[src/rtl/decode_issue_pkg.sv]
// decode_issue_pkg
//   Shared definitions for the LEGv8 decode/issue stage: datapath widths,
//   format class codes, opcode match constants, the zero register, and the
//   combinational instruction classifier used by the decode stage.
//   Optional feature macro used by the decode stage: LEGV8_WB_BYPASS_EN.
package decode_issue_pkg;

    localparam int WORDSIZE    = 64;
    localparam int REGADDRSIZE = 5;

    // Format class codes presented on out_class
    localparam logic [2:0] CLASS_B   = 3'd0;
    localparam logic [2:0] CLASS_CB  = 3'd1;
    localparam logic [2:0] CLASS_D   = 3'd2;
    localparam logic [2:0] CLASS_I   = 3'd3;
    localparam logic [2:0] CLASS_R   = 3'd4;
    localparam logic [2:0] CLASS_ILL = 3'd7;

    // Opcode match constants
    localparam logic [4:0] OP_B_30_26  = 5'b00101;
    localparam logic [6:0] OP_CB_31_25 = 7'b1011010;
    localparam logic [5:0] OP_D_29_24  = 6'b111000;
    localparam logic [3:0] OP_I_28_25  = 4'b1000;
    localparam logic [2:0] OP_R_27_25  = 3'b101;

    localparam logic [REGADDRSIZE-1:0] XZR      = 5'd31;
    localparam logic [REGADDRSIZE-1:0] LINK_REG = 5'd30;

    typedef struct packed {
        logic [2:0]             cls;
        logic                   illegal;
        logic                   use_n;   // Rn is a real source
        logic                   use_m;   // port-m address is a real source
        logic                   wren;    // writes rd (never for XZR)
        logic [REGADDRSIZE-1:0] rn;
        logic [REGADDRSIZE-1:0] rm;      // address driven on port m
        logic [REGADDRSIZE-1:0] rd;
    } decode_t;

    // First match wins, in the order B, CB, D, I, R.
    function automatic decode_t decode(input logic [31:0] instr);
        decode_t d;
        d         = '0;
        d.cls     = CLASS_ILL;
        d.illegal = 1'b1;
        d.rn      = instr[9:5];
        d.rm      = instr[20:16];
        d.rd      = instr[4:0];
        if (instr[30:26] == OP_B_30_26) begin
            d.cls     = CLASS_B;
            d.illegal = 1'b0;
            if (instr[31]) begin
                d.wren = 1'b1;
                d.rd   = LINK_REG;
            end
        end else if (instr[31:25] == OP_CB_31_25) begin
            d.cls     = CLASS_CB;
            d.illegal = 1'b0;
            d.use_m   = 1'b1;
            d.rm      = instr[4:0];
        end else if (instr[29:24] == OP_D_29_24) begin
            d.cls     = CLASS_D;
            d.illegal = 1'b0;
            d.use_n   = 1'b1;
            if (instr[22]) begin
                d.wren = 1'b1;
            end else begin
                // Store data register travels on port m
                d.use_m = 1'b1;
                d.rm    = instr[4:0];
            end
        end else if (instr[28:25] == OP_I_28_25) begin
            d.cls     = CLASS_I;
            d.illegal = 1'b0;
            d.use_n   = 1'b1;
            d.wren    = 1'b1;
        end else if (!instr[28] && (instr[27:25] == OP_R_27_25)) begin
            d.cls     = CLASS_R;
            d.illegal = 1'b0;
            d.use_n   = 1'b1;
            d.use_m   = 1'b1;
            d.wren    = 1'b1;
        end
        // Writes to the zero register are discarded, so they reserve nothing
        if (d.rd == XZR) begin
            d.wren = 1'b0;
        end
        return d;
    endfunction

endpackage

[src/rtl/decode_issue_scoreboard.sv]
// decode_issue_scoreboard
//   Busy bitmap of registers with a pending write.
//   Ports:
//     clk, reset            clock, synchronous active-high reset
//     set_en/set_idx        reserve a destination at issue
//     clr_en/clr_idx        release on writeback
//     rel_en/rel_idx        release of a squashed entry's destination
//     qn_idx/qn_busy        source query, port n
//     qm_idx/qm_busy        source query, port m
//     qd_idx/qd_busy        destination query (WAW)
module decode_issue_scoreboard
    import decode_issue_pkg::*;
(
    input  logic                   clk,
    input  logic                   reset,
    input  logic                   set_en,
    input  logic [REGADDRSIZE-1:0] set_idx,
    input  logic                   clr_en,
    input  logic [REGADDRSIZE-1:0] clr_idx,
    input  logic                   rel_en,
    input  logic [REGADDRSIZE-1:0] rel_idx,
    input  logic [REGADDRSIZE-1:0] qn_idx,
    input  logic [REGADDRSIZE-1:0] qm_idx,
    input  logic [REGADDRSIZE-1:0] qd_idx,
    output logic                   qn_busy,
    output logic                   qm_busy,
    output logic                   qd_busy
);

    logic [(1<<REGADDRSIZE)-1:0] busy;
    logic [(1<<REGADDRSIZE)-1:0] busy_next;

    // Clears first, then the set, so a same-cycle set of the same bit wins
    always_comb begin
        busy_next = busy;
        if (clr_en) begin
            busy_next[clr_idx] = 1'b0;
        end
        if (rel_en) begin
            busy_next[rel_idx] = 1'b0;
        end
        if (set_en) begin
            busy_next[set_idx] = 1'b1;
        end
        busy_next[XZR] = 1'b0;
    end

    always_ff @(posedge clk) begin
        if (reset) begin
            busy <= '0;
        end else begin
            busy <= busy_next;
        end
    end

    assign qn_busy = busy[qn_idx];
    assign qm_busy = busy[qm_idx];
    assign qd_busy = busy[qd_idx];

endmodule

[src/rtl/decode_issue.sv]
// decode_issue
//   ID stage of the LEGv8 pipeline. Classifies one instruction per cycle,
//   drives the register-file read addresses, tracks pending writes in a
//   scoreboard, and issues into a single ID/EX output register.
//   Ports:
//     clk, reset                       clock, synchronous active-high reset
//     flush                            squash the held ID/EX entry
//     in_valid/in_ready                fetch handshake
//     in_instr, in_pc                  instruction word and address
//     rf_rn, rf_rm                     register-file read addresses
//     rf_outn, rf_outm                 register-file read data
//     wb_valid, wb_rd, wb_data         writeback of the execute/memory side
//     out_valid/out_ready              ID/EX handshake
//     out_instr, out_pc, out_opa,
//     out_opb, out_rd, out_wren,
//     out_class, out_illegal           issued entry
//   Build option: LEGV8_WB_BYPASS_EN forwards wb_data to a source being
//   written back this cycle instead of stalling one extra cycle.
module decode_issue
    import decode_issue_pkg::*;
(
    input  logic                   clk,
    input  logic                   reset,
    input  logic                   flush,
    input  logic                   in_valid,
    output logic                   in_ready,
    input  logic [31:0]            in_instr,
    input  logic [WORDSIZE-1:0]    in_pc,
    output logic [REGADDRSIZE-1:0] rf_rn,
    output logic [REGADDRSIZE-1:0] rf_rm,
    input  logic [WORDSIZE-1:0]    rf_outn,
    input  logic [WORDSIZE-1:0]    rf_outm,
    input  logic                   wb_valid,
    input  logic [REGADDRSIZE-1:0] wb_rd,
    input  logic [WORDSIZE-1:0]    wb_data,
    output logic                   out_valid,
    input  logic                   out_ready,
    output logic [31:0]            out_instr,
    output logic [WORDSIZE-1:0]    out_pc,
    output logic [WORDSIZE-1:0]    out_opa,
    output logic [WORDSIZE-1:0]    out_opb,
    output logic [REGADDRSIZE-1:0] out_rd,
    output logic                   out_wren,
    output logic [2:0]             out_class,
    output logic                   out_illegal
);

    decode_t             dec;
    logic                n_busy;
    logic                m_busy;
    logic                d_busy;
    logic                hazard;
    logic                issue;
    logic [WORDSIZE-1:0] opa;
    logic [WORDSIZE-1:0] opb;

    assign dec   = decode(in_instr);
    assign rf_rn = dec.rn;
    assign rf_rm = dec.rm;

    decode_issue_scoreboard u_sb (
        .clk     (clk),
        .reset   (reset),
        .set_en  (issue && dec.wren),
        .set_idx (dec.rd),
        .clr_en  (wb_valid),
        .clr_idx (wb_rd),
        .rel_en  (flush && out_valid && out_wren),
        .rel_idx (out_rd),
        .qn_idx  (dec.rn),
        .qm_idx  (dec.rm),
        .qd_idx  (dec.rd),
        .qn_busy (n_busy),
        .qm_busy (m_busy),
        .qd_busy (d_busy)
    );

`ifdef LEGV8_WB_BYPASS_EN
    logic wb_hit_n;
    logic wb_hit_m;
    logic wb_hit_d;

    // A register written back this cycle already holds its final value on
    // wb_data, so it no longer blocks and is forwarded past the regfile.
    assign wb_hit_n = wb_valid && (wb_rd == dec.rn) && (dec.rn != XZR);
    assign wb_hit_m = wb_valid && (wb_rd == dec.rm) && (dec.rm != XZR);
    assign wb_hit_d = wb_valid && (wb_rd == dec.rd);

    assign hazard = (dec.use_n && n_busy && !wb_hit_n) ||
                    (dec.use_m && m_busy && !wb_hit_m) ||
                    (dec.wren  && d_busy && !wb_hit_d);
    assign opa    = wb_hit_n ? wb_data : rf_outn;
    assign opb    = wb_hit_m ? wb_data : rf_outm;
`else
    logic unused_wb_data;

    // The regfile write lands on this edge while its read is still old, so a
    // bit being cleared this cycle keeps blocking for one more cycle.
    assign hazard = (dec.use_n && n_busy) ||
                    (dec.use_m && m_busy) ||
                    (dec.wren  && d_busy);
    assign opa    = rf_outn;
    assign opb    = rf_outm;
    assign unused_wb_data = ^wb_data;
`endif

    assign in_ready = !hazard && (!out_valid || out_ready) && !flush;
    assign issue    = in_valid && in_ready;

    // ID/EX boundary
    always_ff @(posedge clk) begin
        if (reset) begin
            out_valid   <= 1'b0;
            out_instr   <= '0;
            out_pc      <= '0;
            out_opa     <= '0;
            out_opb     <= '0;
            out_rd      <= '0;
            out_wren    <= 1'b0;
            out_class   <= '0;
            out_illegal <= 1'b0;
        end else if (flush) begin
            out_valid <= 1'b0;
        end else if (issue) begin
            out_valid   <= 1'b1;
            out_instr   <= in_instr;
            out_pc      <= in_pc;
            out_opa     <= opa;
            out_opb     <= opb;
            out_rd      <= dec.rd;
            out_wren    <= dec.wren;
            out_class   <= dec.cls;
            out_illegal <= dec.illegal;
        end else if (out_ready) begin
            out_valid <= 1'b0;
        end
    end

endmodule

[config.mk]
export PLATFORM = asap7
export DESIGN_NAME = decode_issue
export DESIGN_NICKNAME = d
export VERILOG_FILES = /design/src/rtl/decode_issue_pkg.sv /design/src/rtl/decode_issue_scoreboard.sv /design/src/rtl/decode_issue.sv
export SDC_FILE = /design/constraint.sdc
export NUM_CORES = 1
export LEC_CHECK = 0
export BUFFER_PORTS_ARGS = -buffer_cell BUFx3_ASAP7_75t_R
export CAP_MARGIN = 20
export CORE_ASPECT_RATIO = 1.25
export CORE_UTILIZATION = 50
export CORNER = TC
export CTS_BUF_LIST = BUFx16f_ASAP7_75t_R
export DETAILED_ROUTE_END_ITERATION = 8
export HOLD_SLACK_MARGIN = 8.0
export PLACE_DENSITY = 0.81
export SLEW_MARGIN = 5
export SYNTH_ARGS = -nofsm -noshare
export SYNTH_HDL_FRONTEND = slang
export SYNTH_SLANG_ARGS = --single-unit
[constraint.sdc]
# times in ps, capacitances in fF
create_clock -name clk -period 930 [get_ports clk]
set_input_delay 186 -clock clk [delete_from_list [all_inputs] [get_ports clk]]
set_output_delay 186 -clock clk [all_outputs]
set_load 1 [all_outputs]
==> results of run 1 <==
-- cell type report --
cell class              instances  area (sq um)  share of cell area
well taps                     160         4.666             0.01995
flip-flops and latches        266         77.57              0.3316
multi-input cells             841         88.89              0.3801
clock inverters                11        0.7727            0.003304
inverters                     314         13.85             0.05922
repair buffers                488         43.33              0.1853
clock buffers                  15         4.811             0.02057
-- power groups by stage --
stage | combinational, mW | sequential (mW) | clock, mW
global placement | 0.175 | 0.401 | 0
CTS | 0.177 | 0.391 | 0.238
finish | 0.177 | 0.390 | 0.235
global route | 0.185 | 0.391 | 0.247
detailed placement | 0.176 | 0.401 | 0
floorplan | 0.110 | 0.399 | 0
-- sequential cells by signal (all words and copies together), names as in the netlist --
register,cells
out_wren,1
out_pc,64
u_sb.busy,31
out_opb,64
out_opa,64
out_class,3
out_illegal,1
out_instr,32
out_valid,1
out_rd,5
-- metrics by stage --
step	util	worst slack (ps)
floorplan	-	253.2
global placement	0.6079	171.3
detailed placement	0.6079	169.0
CTS	0.6227	169.0
global route	0.6227	150.2
finish	0.6227	160.7
-- kinds of logic after synthesis --
kind of cell    count (synthesis)  share of synthesized area
simple gates                  421                     0.1979
buf+inv                       434                     0.1251
flops                         266                     0.4077
compound gates                420                     0.2693
-- critical path, delay by kind of cell --
kind / cells / cell delay (ps)
and+or+nand+nor: 4 / 126
buffers and inverters: 3 / 71
AOI/OAI and AO/OA: 5 / 194
-- cell usage in the layout, fill, tap and decap left out, drive strengths merged, types with 9 or more instances in the layout --
master / count
INV: 325
AO21: 35
NOR2: 25
AND3: 32
DFFHQN: 266
OR3: 43
AND4: 10
OA21: 33
AND2: 31
AO31: 18
NAND2: 259
OA211: 270
AOI21: 9
AO221: 13
BUF: 503
OAI21: 16
-- final timing paths --
path                                    start             to  slack [ps]  cells after the start
worst min-delay path             out_class[0]   out_class[0]          71                      3
worst max register to register  u_sb.busy[11]  out_instr[12]         436                     11
worst min register to register   out_class[0]   out_class[0]          71                      3
worst max-delay path             in_instr[27]       in_ready         161                     12
-- routing by layer --
layer  wire, microns  share of wire  track usage
M2              1674           0.33       0.2646
M3              2292           0.45       0.2464
M5               475          0.094      0.06517
M7                 0              0            0
M6                 0              0            0
M4               630           0.12      0.04559
==> impl_summary.log, run 1 <==
[metrics] placeable core region: 375.6 sq um
[metrics] proportion of synthesized chip area in sequential cells: 0.4077
[metrics] maxcap violations: 0
[metrics] Sum Neg Setup Slack: 0 ps
[metrics] number of optimization iterations in the first detailed-route pass: 6
[metrics] post-route clock period utilization: 0.8272
[metrics] cell with the most instances after synthesis: INVx1_ASAP7_75t_R
[metrics] total global-route track usage: 0.1261
[metrics] postcts setup bufs: 0
[metrics] fraction of synthesized cell area taken by the top area cell type: 0.4077
[metrics] via count of the routed design: 15160
[metrics] die width: 19.45 microns
[metrics] dominant cell type by area after synthesis: DFFHQNx1_ASAP7_75t_R
[metrics] result of the run: finished, final reports clean
[metrics] Setup CP Type: primary input to output pin
[metrics] count of cell types in the netlist: 38
[metrics] number of flip-flops and latches in the synthesized netlist: 266
[metrics] average cell area after synthesis: between 0.1 and 0.15 sq um
[metrics] largest fanout of any net on the critical path: 12
[metrics] cell types with the largest area share after synthesis: DFFHQNx1_ASAP7_75t_R 41%, OA211x2_ASAP7_75t_R 17%, NAND2x1_ASAP7_75t_R 12%
[metrics] Fmax achieved: 1.300 GHz
[metrics] number of gates given a new drive strength after cts: 0
[metrics] overall die height: 23.81 microns
[metrics] sort of element at the end of the critical path: output pin
[metrics] number of H-tree levels: 1
[metrics] chain of cells forming the critical path: BUFx3 > NOR2x1 > AND3x1 > AO22x1 > AOI21x1 > INVx2 > AND2x2 > AOI221x1 > AO221x1 > AND2x2 > AOI221x1 > BUFx3
[metrics] clock latency at the later pin of the worst-skew pair: 69 ps
[metrics] root buffer cell: BUFx16f_ASAP7_75t_R
[metrics] total cell area at the placement stage: 228.3 sq um
[metrics] drt initial violations: a little over 600
[metrics] number of rows in the core area: 80
[metrics] most common library cells after synthesis: 311 x INVx1_ASAP7_75t_R, 270 x OA211x2_ASAP7_75t_R, 266 x DFFHQNx1_ASAP7_75t_R
[metrics] number of placed cells counting well taps: approximately 2100
[metrics] Die Outline Area: 463.0 sq um
[metrics] combinational cell fraction of total power: 0.220
[metrics] Hold Worst Slack: 70.90 ps
[metrics] arrival time worst endpoint: between 500 and 600 ps
[metrics] post-route minimum period: ~770 ps
[metrics] fraction of registers with async set or reset after synthesis: 0
[metrics] clock tree from TritonCTS: done
[metrics] detail-routed net length per standard cell: 2.422 microns
[metrics] sequential power share: 0.486
[metrics] RSZ-0062 raised after global routing: no
[metrics] io pins: 545
[metrics] clock slew at reported path FFs: 16 ps
[metrics] required time at the endpoint of the critical path: 744 ps
[metrics] number of synthesis warnings: 1
[metrics] Antenna Violating Nets Remaining: 0
[metrics] Overall Power: 0.8025 mW
[metrics] highest ir drop seen on vdd: 0.001861 V
[metrics] net total in the final layout: 2225
[metrics] gp weighted congestion: ~0.60
[metrics] Hold Path Class: flop to flop
[metrics] Layout Cells excl Fill: 2095
[metrics] input/output buffers: 480
[metrics] stage delay of the slowest cell on the critical path: 77 ps
[metrics] Worst path slowest cell: AO22x1_ASAP7_75t_R
[metrics] Fillers: 1928
[metrics] sw power: between 0.2 and 0.25 mW
[metrics] remaining global-route overflow: 0
[metrics] vias per cell: 7.236
[metrics] initial core utilization: 0.5066
[metrics] Remaining DRCs: 0
[metrics] layout cell share with drive strength beyond 1: 0.4543
[metrics] startpoint type of the worst setup path: primary input
[metrics] clock share of power: 0.293
[metrics] pwr dens: 3431 nW/um^2
[metrics] Hold Vio Cnt, Final: 0
[metrics] Routed Wire Length: around 5.1 mm
[metrics] clock tree sinks: 266
[metrics] syn nets: 1840
[metrics] post-synthesis instance area: 190.3 sq um
[metrics] design internal power: 0.5868 mW
[metrics] pin count of the biggest net entering global routing: 138
[metrics] most used flip-flop cell after synthesis: DFFHQNx1_ASAP7_75t_R
[metrics] number of pins with negative max-slew slack in the final report: 0
[metrics] layout overhead on the synthesized area: 22.93%
[metrics] global-route wire length before repair: 7.522 mm
[metrics] antenna cell count: 0
[metrics] maximum clock insertion buffer count: 3
[metrics] slew of the pin with the lowest slew margin: 243.3 ps
[metrics] Design Area, Final: between 200 and 250 sq um
[metrics] Switching Share: 0.2685
[metrics] number of global-route vias before repair: 13660
[metrics] number of buffers inserted during clock tree synthesis: 15
[metrics] DP Wirelength: 3.885 mm
[metrics] # hold bufs at CTS: 0
[metrics] Worst slew margin: 0.2396
[metrics] final setup vio count: 0
[metrics] leakage power: ~220 nW
[metrics] synthesized netlist cell count: ~1500
[metrics] Fin Clk Skew: 5.736 ps
(Power assumes the default switching activity.)
==> run 2, diff against run 1 <==
==> constraint.sdc (replaced) <==
# times in ps, capacitances in fF
create_clock -name clk -period 770 [get_ports clk]
set_input_delay 154 -clock clk [delete_from_list [all_inputs] [get_ports clk]]
set_output_delay 154 -clock clk [all_outputs]
set_load 1 [all_outputs]
==> run 2 against run 1 <==
- utilization is 0.41 points higher
- total power rose by 23%
- routed wire length grew 1.3%
- combinational power increased by 21%
- first-iteration DRC count decreased by 21%
- worst hold slack got worse by 0.29 ps
- final area grew 0.65%
- via count grew 0.61%
- largest power group unchanged
==> impl_summary.log, run 2 (synthesis gave the netlist of run 1 again) <==
[metrics] Fmax achieved: ~1.4 GHz
[metrics] net total in the final layout: 2233 (+0.36%)
[metrics] RSZ-0062 raised after global routing: no
[metrics] die width: 19.45 microns (unchanged)
[metrics] via count of the routed design: 15250 (+0.61%)
[metrics] Routed Wire Length: 5.138 mm (+1.3%)
[metrics] number of gates given a new drive strength after cts: 0 (unchanged)
[metrics] required time at the endpoint of the critical path: 616 ps (-128 ps)
[metrics] clock slew at reported path FFs: 17 ps (about the same)
[metrics] number of global-route vias before repair: 14170 (+3.7%)
[metrics] placeable core region: 375.6 sq um (unchanged)
[metrics] number of optimization iterations in the first detailed-route pass: 4 (-2)
[metrics] pwr dens: 4180 nW/um^2 (+22%)
[metrics] total global-route track usage: 0.1286 (+0.002444)
[metrics] M3 Wirelength: 2.339 mm (+2.1%)
[metrics] number of pins with negative max-slew slack in the final report: 0 (unchanged)
[metrics] Setup CP Type: primary input to output pin
[metrics] startpoint type of the worst setup path: primary input
[metrics] Fin Clk Skew: 6.323 ps (+0.5874 ps)
[metrics] gp weighted congestion: 0.5951 (-0.25%)
[metrics] Layout Cells excl Fill: 2102 (+0.33%)
[metrics] number of buffers inserted during clock tree synthesis: 15 (unchanged)
[metrics] Remaining DRCs: 0 (unchanged)
[metrics] DP Wirelength: 3.989 mm (+2.7%)
[metrics] most common library cell in the layout ignoring fill and taps: BUFx3_ASAP7_75t_R
[metrics] combinational cell fraction of total power: 0.219 (about the same)
[metrics] postcts setup bufs: 0 (unchanged)
[metrics] Sum Neg Setup Slack: 0 ps (unchanged)
[metrics] sequential power share: 0.479 (-0.007)
[metrics] slew of the pin with the lowest slew margin: 219.2 ps (-24.18 ps)
[metrics] Regs by FF count: out_opa x64, out_opb x64, out_pc x64
[metrics] M4 wire length: 671 microns (+6.5%)
[metrics] M2 Routed Length: 1.655 mm (-1.1%)
[metrics] io pins: 545 (unchanged)
[metrics] layout cell share with drive strength beyond 1: 0.4578 (+0.003512)
[metrics] maxcap violations: 0 (unchanged)
[metrics] post-route minimum period: 701.1 ps
[metrics] Hold Vio Cnt, Final: 0 (unchanged)
[metrics] leakage power: 221.1 nW (+1.1%)
[metrics] Worst slew margin: 0.3151 (+0.07556)
[metrics] pin count of the biggest net entering global routing: 134 (-2.9%)
[metrics] highest ir drop seen on vdd: 0.002034 V (+9.3%)
[metrics] Hold Path Class: flop to flop
[metrics] drt initial violations: 476 (-21%)
[metrics] post-route clock period utilization: 0.9105
[metrics] clock share of power: 0.303 (+0.010)
[metrics] root buffer cell: BUFx16f_ASAP7_75t_R
[metrics] sort of element at the end of the critical path: output pin
[metrics] number of H-tree levels: 1 (unchanged)
[metrics] # hold bufs at CTS: 0 (unchanged)
[metrics] overall die height: 23.81 microns (unchanged)
[metrics] Top Layer Used: M5
[metrics] clock latency at the later pin of the worst-skew pair: 70 ps (about the same)
[metrics] arrival time worst endpoint: 547 ps (-36 ps)
[metrics] Fillers: 1946 (+0.93%)
[metrics] vias per cell: 7.256 (+0.28%)
[metrics] initial core utilization: 0.5066 (unchanged)
[metrics] clock tree sinks: 266 (unchanged)
[metrics] maximum clock insertion buffer count: 3 (unchanged)
[metrics] clock tree from TritonCTS: done
[metrics] detail-routed net length per standard cell: 2.444 microns (+0.92%)
[metrics] sw power: 0.2650 mW (+23%)
[metrics] largest fanout of any net on the critical path: 12 (unchanged)
[metrics] Antenna Violating Nets Remaining: 0 (unchanged)
[metrics] number of placed cells counting well taps: 2077 (+0.39%)
[metrics] Die Outline Area: 463.0 sq um (unchanged)
[metrics] Switching Share: 0.2692 (+0.0007484)
[metrics] input/output buffers: 480 (unchanged)
[metrics] design internal power: 0.7190 mW (+23%)
[metrics] global-route wire length before repair: 7.666 mm (+1.9%)
[metrics] number of rows in the core area: 80 (unchanged)
[metrics] result of the run: finished, final reports clean
[metrics] final setup vio count: 0 (unchanged)
[metrics] layout overhead on the synthesized area: 23.73%
[metrics] Overall Power: 0.9841 mW (+23%)
[metrics] antenna cell count: 0 (unchanged)
[metrics] remaining global-route overflow: 0 (unchanged)
[metrics] most frequent cells in the layout: 487 x BUFx3_ASAP7_75t_R, 310 x INVx1_ASAP7_75t_R, 270 x OA211x2_ASAP7_75t_R, 266 x DFFHQNx1_ASAP7_75t_R, 259 x NAND2x1_ASAP7_75t_R
run 2: cell types whose count changed in the layout (fill, tap and decap cells not counted), sizes merged:
cell and change:
BUF +9, INV -3, CKINVDC +1
run 2: cell type report:
cell class	instances	area [sq um]	area share
repair buffers	496	44.32	0.1883
well taps	160	4.666	0.01982
clock inverters	9	0.9914	0.004211
multi-input cells	841	88.89	0.3776
clock buffers	16	5.132	0.02180
flip-flops and latches	266	77.57	0.3295
inverters	314	13.85	0.05883
run 2: power groups by stage:
stage	Clock (mW)	Combinational [mW]	Sequential, mW
2_1_floorplan	0	0.133	0.482
3_3_place_gp	0	0.212	0.484
3_5_place_dp	0	0.214	0.485
4_1_cts	0.300	0.216	0.472
5_1_grt	0.312	0.226	0.472
6_report	0.298	0.215	0.471
run 2: critical path, stage by stage:
cell	delay, ps
BUFx3_ASAP7_75t_R	19
NOR2x1_ASAP7_75t_R	15
AND3x1_ASAP7_75t_R	46
AO22x1_ASAP7_75t_R	78
AOI21x1_ASAP7_75t_R	58
INVx2_ASAP7_75t_R	24
AO32x1_ASAP7_75t_R	36
AOI21x1_ASAP7_75t_R	13
AO221x1_ASAP7_75t_R	33
AND2x2_ASAP7_75t_R	22
AOI221x1_ASAP7_75t_R	17
BUFx3_ASAP7_75t_R	26
run 2: path summary, 6_finish.rpt:
check,start,to,slack [ps],cells past startpoint
max reg2reg,u_sb.busy[3],out_pc[56],272,11
min reg2reg,out_class[0],out_class[0],71,3
min,out_class[0],out_class[0],71,3
max,in_instr[27],in_ready,69,12
run 2: stage by stage:
stage | hold WS [ps] | utilization | instance area [sq um] | setup slack (ps)
floorplan | 68.41 | - | 190.3 | 157.2
global placement | 70.27 | 0.6105 | 229.3 | 76.95
detailed placement | 70.70 | 0.6105 | 229.3 | 72.82
CTS | 71.01 | 0.6268 | 235.4 | 72.26
global route | 73.96 | 0.6268 | 235.4 | 52.11
finish | 70.61 | 0.6268 | 235.4 | 68.93
run 2: routing by layer:
layer  GRT usage  vias to the layer above
M7             0                        -
M6             0                        0
M5       0.06367                        0
M4       0.04894                      346
M3        0.2555                     1193
M2        0.2648                     7829
M1             -                     5885
==> run 3, diff against run 2 <==
==> constraint.sdc (replaced) <==
# times in ps, capacitances in fF
create_clock -name clk -period 770 [get_ports clk]
set_input_delay 115.5 -clock clk [delete_from_list [all_inputs] [get_ports clk]]
set_output_delay 115.5 -clock clk [all_outputs]
set_load 1 [all_outputs]
==> run 3 against run 2 <==
- global-route usage fell by 0.19 points
- register-to-register slack barely moved
- clock skew rose by 0.68 ps
- utilization fell by 0.22 points
- sequential power barely moved
- sequential cell count did not move
- critical path depth did not move
- setup slack improved by 68 ps
- maximum frequency rose by 11%
- first-iteration DRC count rose by 23%
- clock power rose by 2%
==> impl_summary.log, run 3 (synthesis gave the netlist of run 1 again) <==
[metrics] placeable core region: 375.6 sq um (unchanged)
[metrics] highest ir drop seen on vdd: 0.002215 V (+8.9%)
[metrics] drt initial violations: 587 (+23%)
[metrics] post-route minimum period: 633.6 ps (-67.51 ps)
[metrics] die width: 19.45 microns (unchanged)
[metrics] overall die height: 23.81 microns (unchanged)
[metrics] worst slack after detailed placement: 107.2 ps (+34.38 ps)
[metrics] Setup CP Type: primary input to output pin
[metrics] Fin Clk Skew: 7.002 ps (+0.6791 ps)
[metrics] total cell area at the placement stage: 228.5 sq um (-0.36%)
[metrics] number of rows in the core area: 80 (unchanged)
[metrics] Die Outline Area: 463.0 sq um (unchanged)
[metrics] RSZ-0062 raised after global routing: no
[metrics] clock tree sinks: 266 (unchanged)
[metrics] clock latency at the later pin of the worst-skew pair: 71 ps (about the same)
[metrics] arrival time worst endpoint: 518 ps (-29 ps)
[metrics] total global-route track usage: 0.1267 (-0.001871)
[metrics] remaining global-route overflow: 0 (unchanged)
[metrics] postcts setup bufs: 0 (unchanged)
[metrics] input/output buffers: 480 (unchanged)
[metrics] largest fanout of any net on the critical path: 12 (unchanged)
[metrics] clock tree from TritonCTS: done
[metrics] post-route clock period utilization: 0.8228 (-0.08767)
[metrics] M3 Wirelength: 2.261 mm (-3.3%)
[metrics] Worst path slowest cell: AO22x1_ASAP7_75t_R
[metrics] leakage power: 219.8 nW (-0.58%)
[metrics] result of the run: finished, final reports clean
[metrics] Regs by FF count: out_opa x64, out_opb x64, out_pc x64
[metrics] Worst slew margin: 0.1595 (-0.1557)
[metrics] pin count of the biggest net entering global routing: 100 (-25%)
[metrics] chain of cells forming the critical path: BUFx3 > NOR2x1 > AND3x1 > AO22x1 > AOI21x1 > INVx2 > AO32x1 > AOI21x1 > AO221x1 > AND2x2 > AOI221x1 > BUFx3
[metrics] layout cell share with drive strength beyond 1: 0.4559 (-0.001916)
[metrics] io pins: 545 (unchanged)
[metrics] Hold Worst Slack: 56.28 ps (-14.34 ps)
[metrics] sequential cell area: 77.57 sq um (unchanged)
[metrics] DP Wirelength: 3.896 mm (-2.3%)
[metrics] number of H-tree levels: 1 (unchanged)
[metrics] root buffer cell: BUFx16f_ASAP7_75t_R
[metrics] initial core utilization: 0.5066 (unchanged)
[metrics] Sum Neg Setup Slack: 0 ps (unchanged)
[metrics] global-route wire length before repair: 7.543 mm (-1.6%)
[metrics] sort of element at the end of the critical path: output pin
[metrics] Routed Wire Length: 5.068 mm (-1.4%)
[metrics] M4 wire length: 683 microns (+1.8%)
[metrics] number of pins with negative max-slew slack in the final report: 0 (unchanged)
[metrics] maximum clock insertion buffer count: 3 (unchanged)
[metrics] Worst Path Buf+Inv: 3 (unchanged)
[metrics] Fillers: 1943 (-0.15%)
[metrics] number of placed cells counting well taps: 2073 (-0.19%)
[metrics] final setup vio count: 0 (unchanged)
[metrics] Design Area, Final: 234.6 sq um (-0.35%)
[metrics] Fmax achieved: 1.578 GHz (+11%)
[metrics] Hold Path Class: primary input to flop
[metrics] antenna cell count: 0 (unchanged)
[metrics] vias per cell: 7.295 (+0.53%)
[metrics] pwr dens: 4218 nW/um^2 (+0.91%)
[metrics] required time at the endpoint of the critical path: 655 ps (+38 ps)
[metrics] slew of the pin with the lowest slew margin: 269.0 ps (+49.81 ps)
[metrics] total area of multi-input combinational cells: 88.89 sq um (unchanged)
[metrics] final worst-path setup slack: 136.4 ps (+67.51 ps)
[metrics] number of buffers inserted during clock tree synthesis: 15 (unchanged)
[metrics] Antenna Violating Nets Remaining: 0 (unchanged)
[metrics] gate family responsible for the most delay along the worst path: compound AO/OA/AOI/OAI gates
[metrics] most frequent cells in the layout: 486 x BUFx3_ASAP7_75t_R, 311 x INVx1_ASAP7_75t_R, 270 x OA211x2_ASAP7_75t_R, 266 x DFFHQNx1_ASAP7_75t_R, 259 x NAND2x1_ASAP7_75t_R
[metrics] via count of the routed design: 15300 (+0.29%)
[metrics] Hold Vio Cnt, Final: 0 (unchanged)
[metrics] M2 Routed Length: 1.627 mm (-1.7%)
[metrics] Layout Cells excl Fill: 2097 (-0.24%)
[metrics] gp weighted congestion: 0.5917 (-0.57%)
[metrics] number of gates given a new drive strength after cts: 0 (unchanged)
[metrics] # hold bufs at CTS: 0 (unchanged)
[metrics] most common library cell in the layout ignoring fill and taps: BUFx3_ASAP7_75t_R
[metrics] maxcap violations: 0 (unchanged)
[metrics] Remaining DRCs: 0 (unchanged)
[metrics] final cell utilization of the core: 0.6247 (-0.002174)
[metrics] layout overhead on the synthesized area: 23.30%
[metrics] net total in the final layout: 2229 (-0.18%)
[metrics] number of optimization iterations in the first detailed-route pass: 4 (unchanged)
[metrics] startpoint type of the worst setup path: primary input
[metrics] number of global-route vias before repair: 13630 (-3.8%)
[metrics] Overall Power: 0.9896 mW (+0.56%)
[metrics] stage delay of the slowest cell on the critical path: 80 ps (about the same)
[metrics] clock slew at reported path FFs: 16 ps (about the same)
[metrics] detail-routed net length per standard cell: 2.417 microns (-1.1%)
## run 3: cell types whose count changed in the layout (fill, tap and decap cells not counted), sizes merged
cell	before	now
INV	322	321
CKINVDC	1	0
BUF	512	509
## run 3: worst paths after layout
kind / startpoint / to / slack, ps / cells past startpoint
worst max register to register: u_sb.busy[11] / out_opb[54] / 271 / 11
worst min register to register: out_class[0] / out_class[0] / 71 / 3
worst min-delay path: flush / out_valid / 56 / 2
worst max-delay path: in_instr[27] / in_ready / 136 / 12
## run 3: power by group
| part | internal [mW] | total [mW] | switching, mW |
|---|---|---|---|
| registers | 0.449 | 0.470 | 0.0211 |
| logic | 0.119 | 0.214 | 0.0951 |
| clock network | 0.158 | 0.305 | 0.147 |
| total | 0.726 | 0.990 | 0.264 |
## run 3: per-layer routing
metal	vias to the layer above	global-route usage
M1	5876	-
M2	7790	0.2667
M3	1260	0.2447
M4	369	0.04793
M5	2	0.06623
M6	0	0
M7	-	0
## run 3: worst reg2reg max path: stages (launching register included)
cell,delay (ps)
DFFHQNx1_ASAP7_75t_R,65
AND2x2_ASAP7_75t_R,29
AO21x1_ASAP7_75t_R,25
OA211x2_ASAP7_75t_R,33
AO21x1_ASAP7_75t_R,24
AO221x1_ASAP7_75t_R,31
AOI22x1_ASAP7_75t_R,22
AO211x2_ASAP7_75t_R,32
AO31x2_ASAP7_75t_R,63
BUFx6f_ASAP7_75t_R,69
NAND2x1_ASAP7_75t_R,55
OA211x2_ASAP7_75t_R,42
## run 3: layout make-up
| cell class | instances | share of cell area |
|---|---|---|
| clock buffer | 17 | 0.02324 |
| inverter | 314 | 0.05904 |
| multi-input combinational | 841 | 0.3789 |
| timing repair buffer | 492 | 0.1854 |
| tap | 160 | 0.01989 |
| clock inverter | 7 | 0.002859 |
| sequential | 266 | 0.3306 |
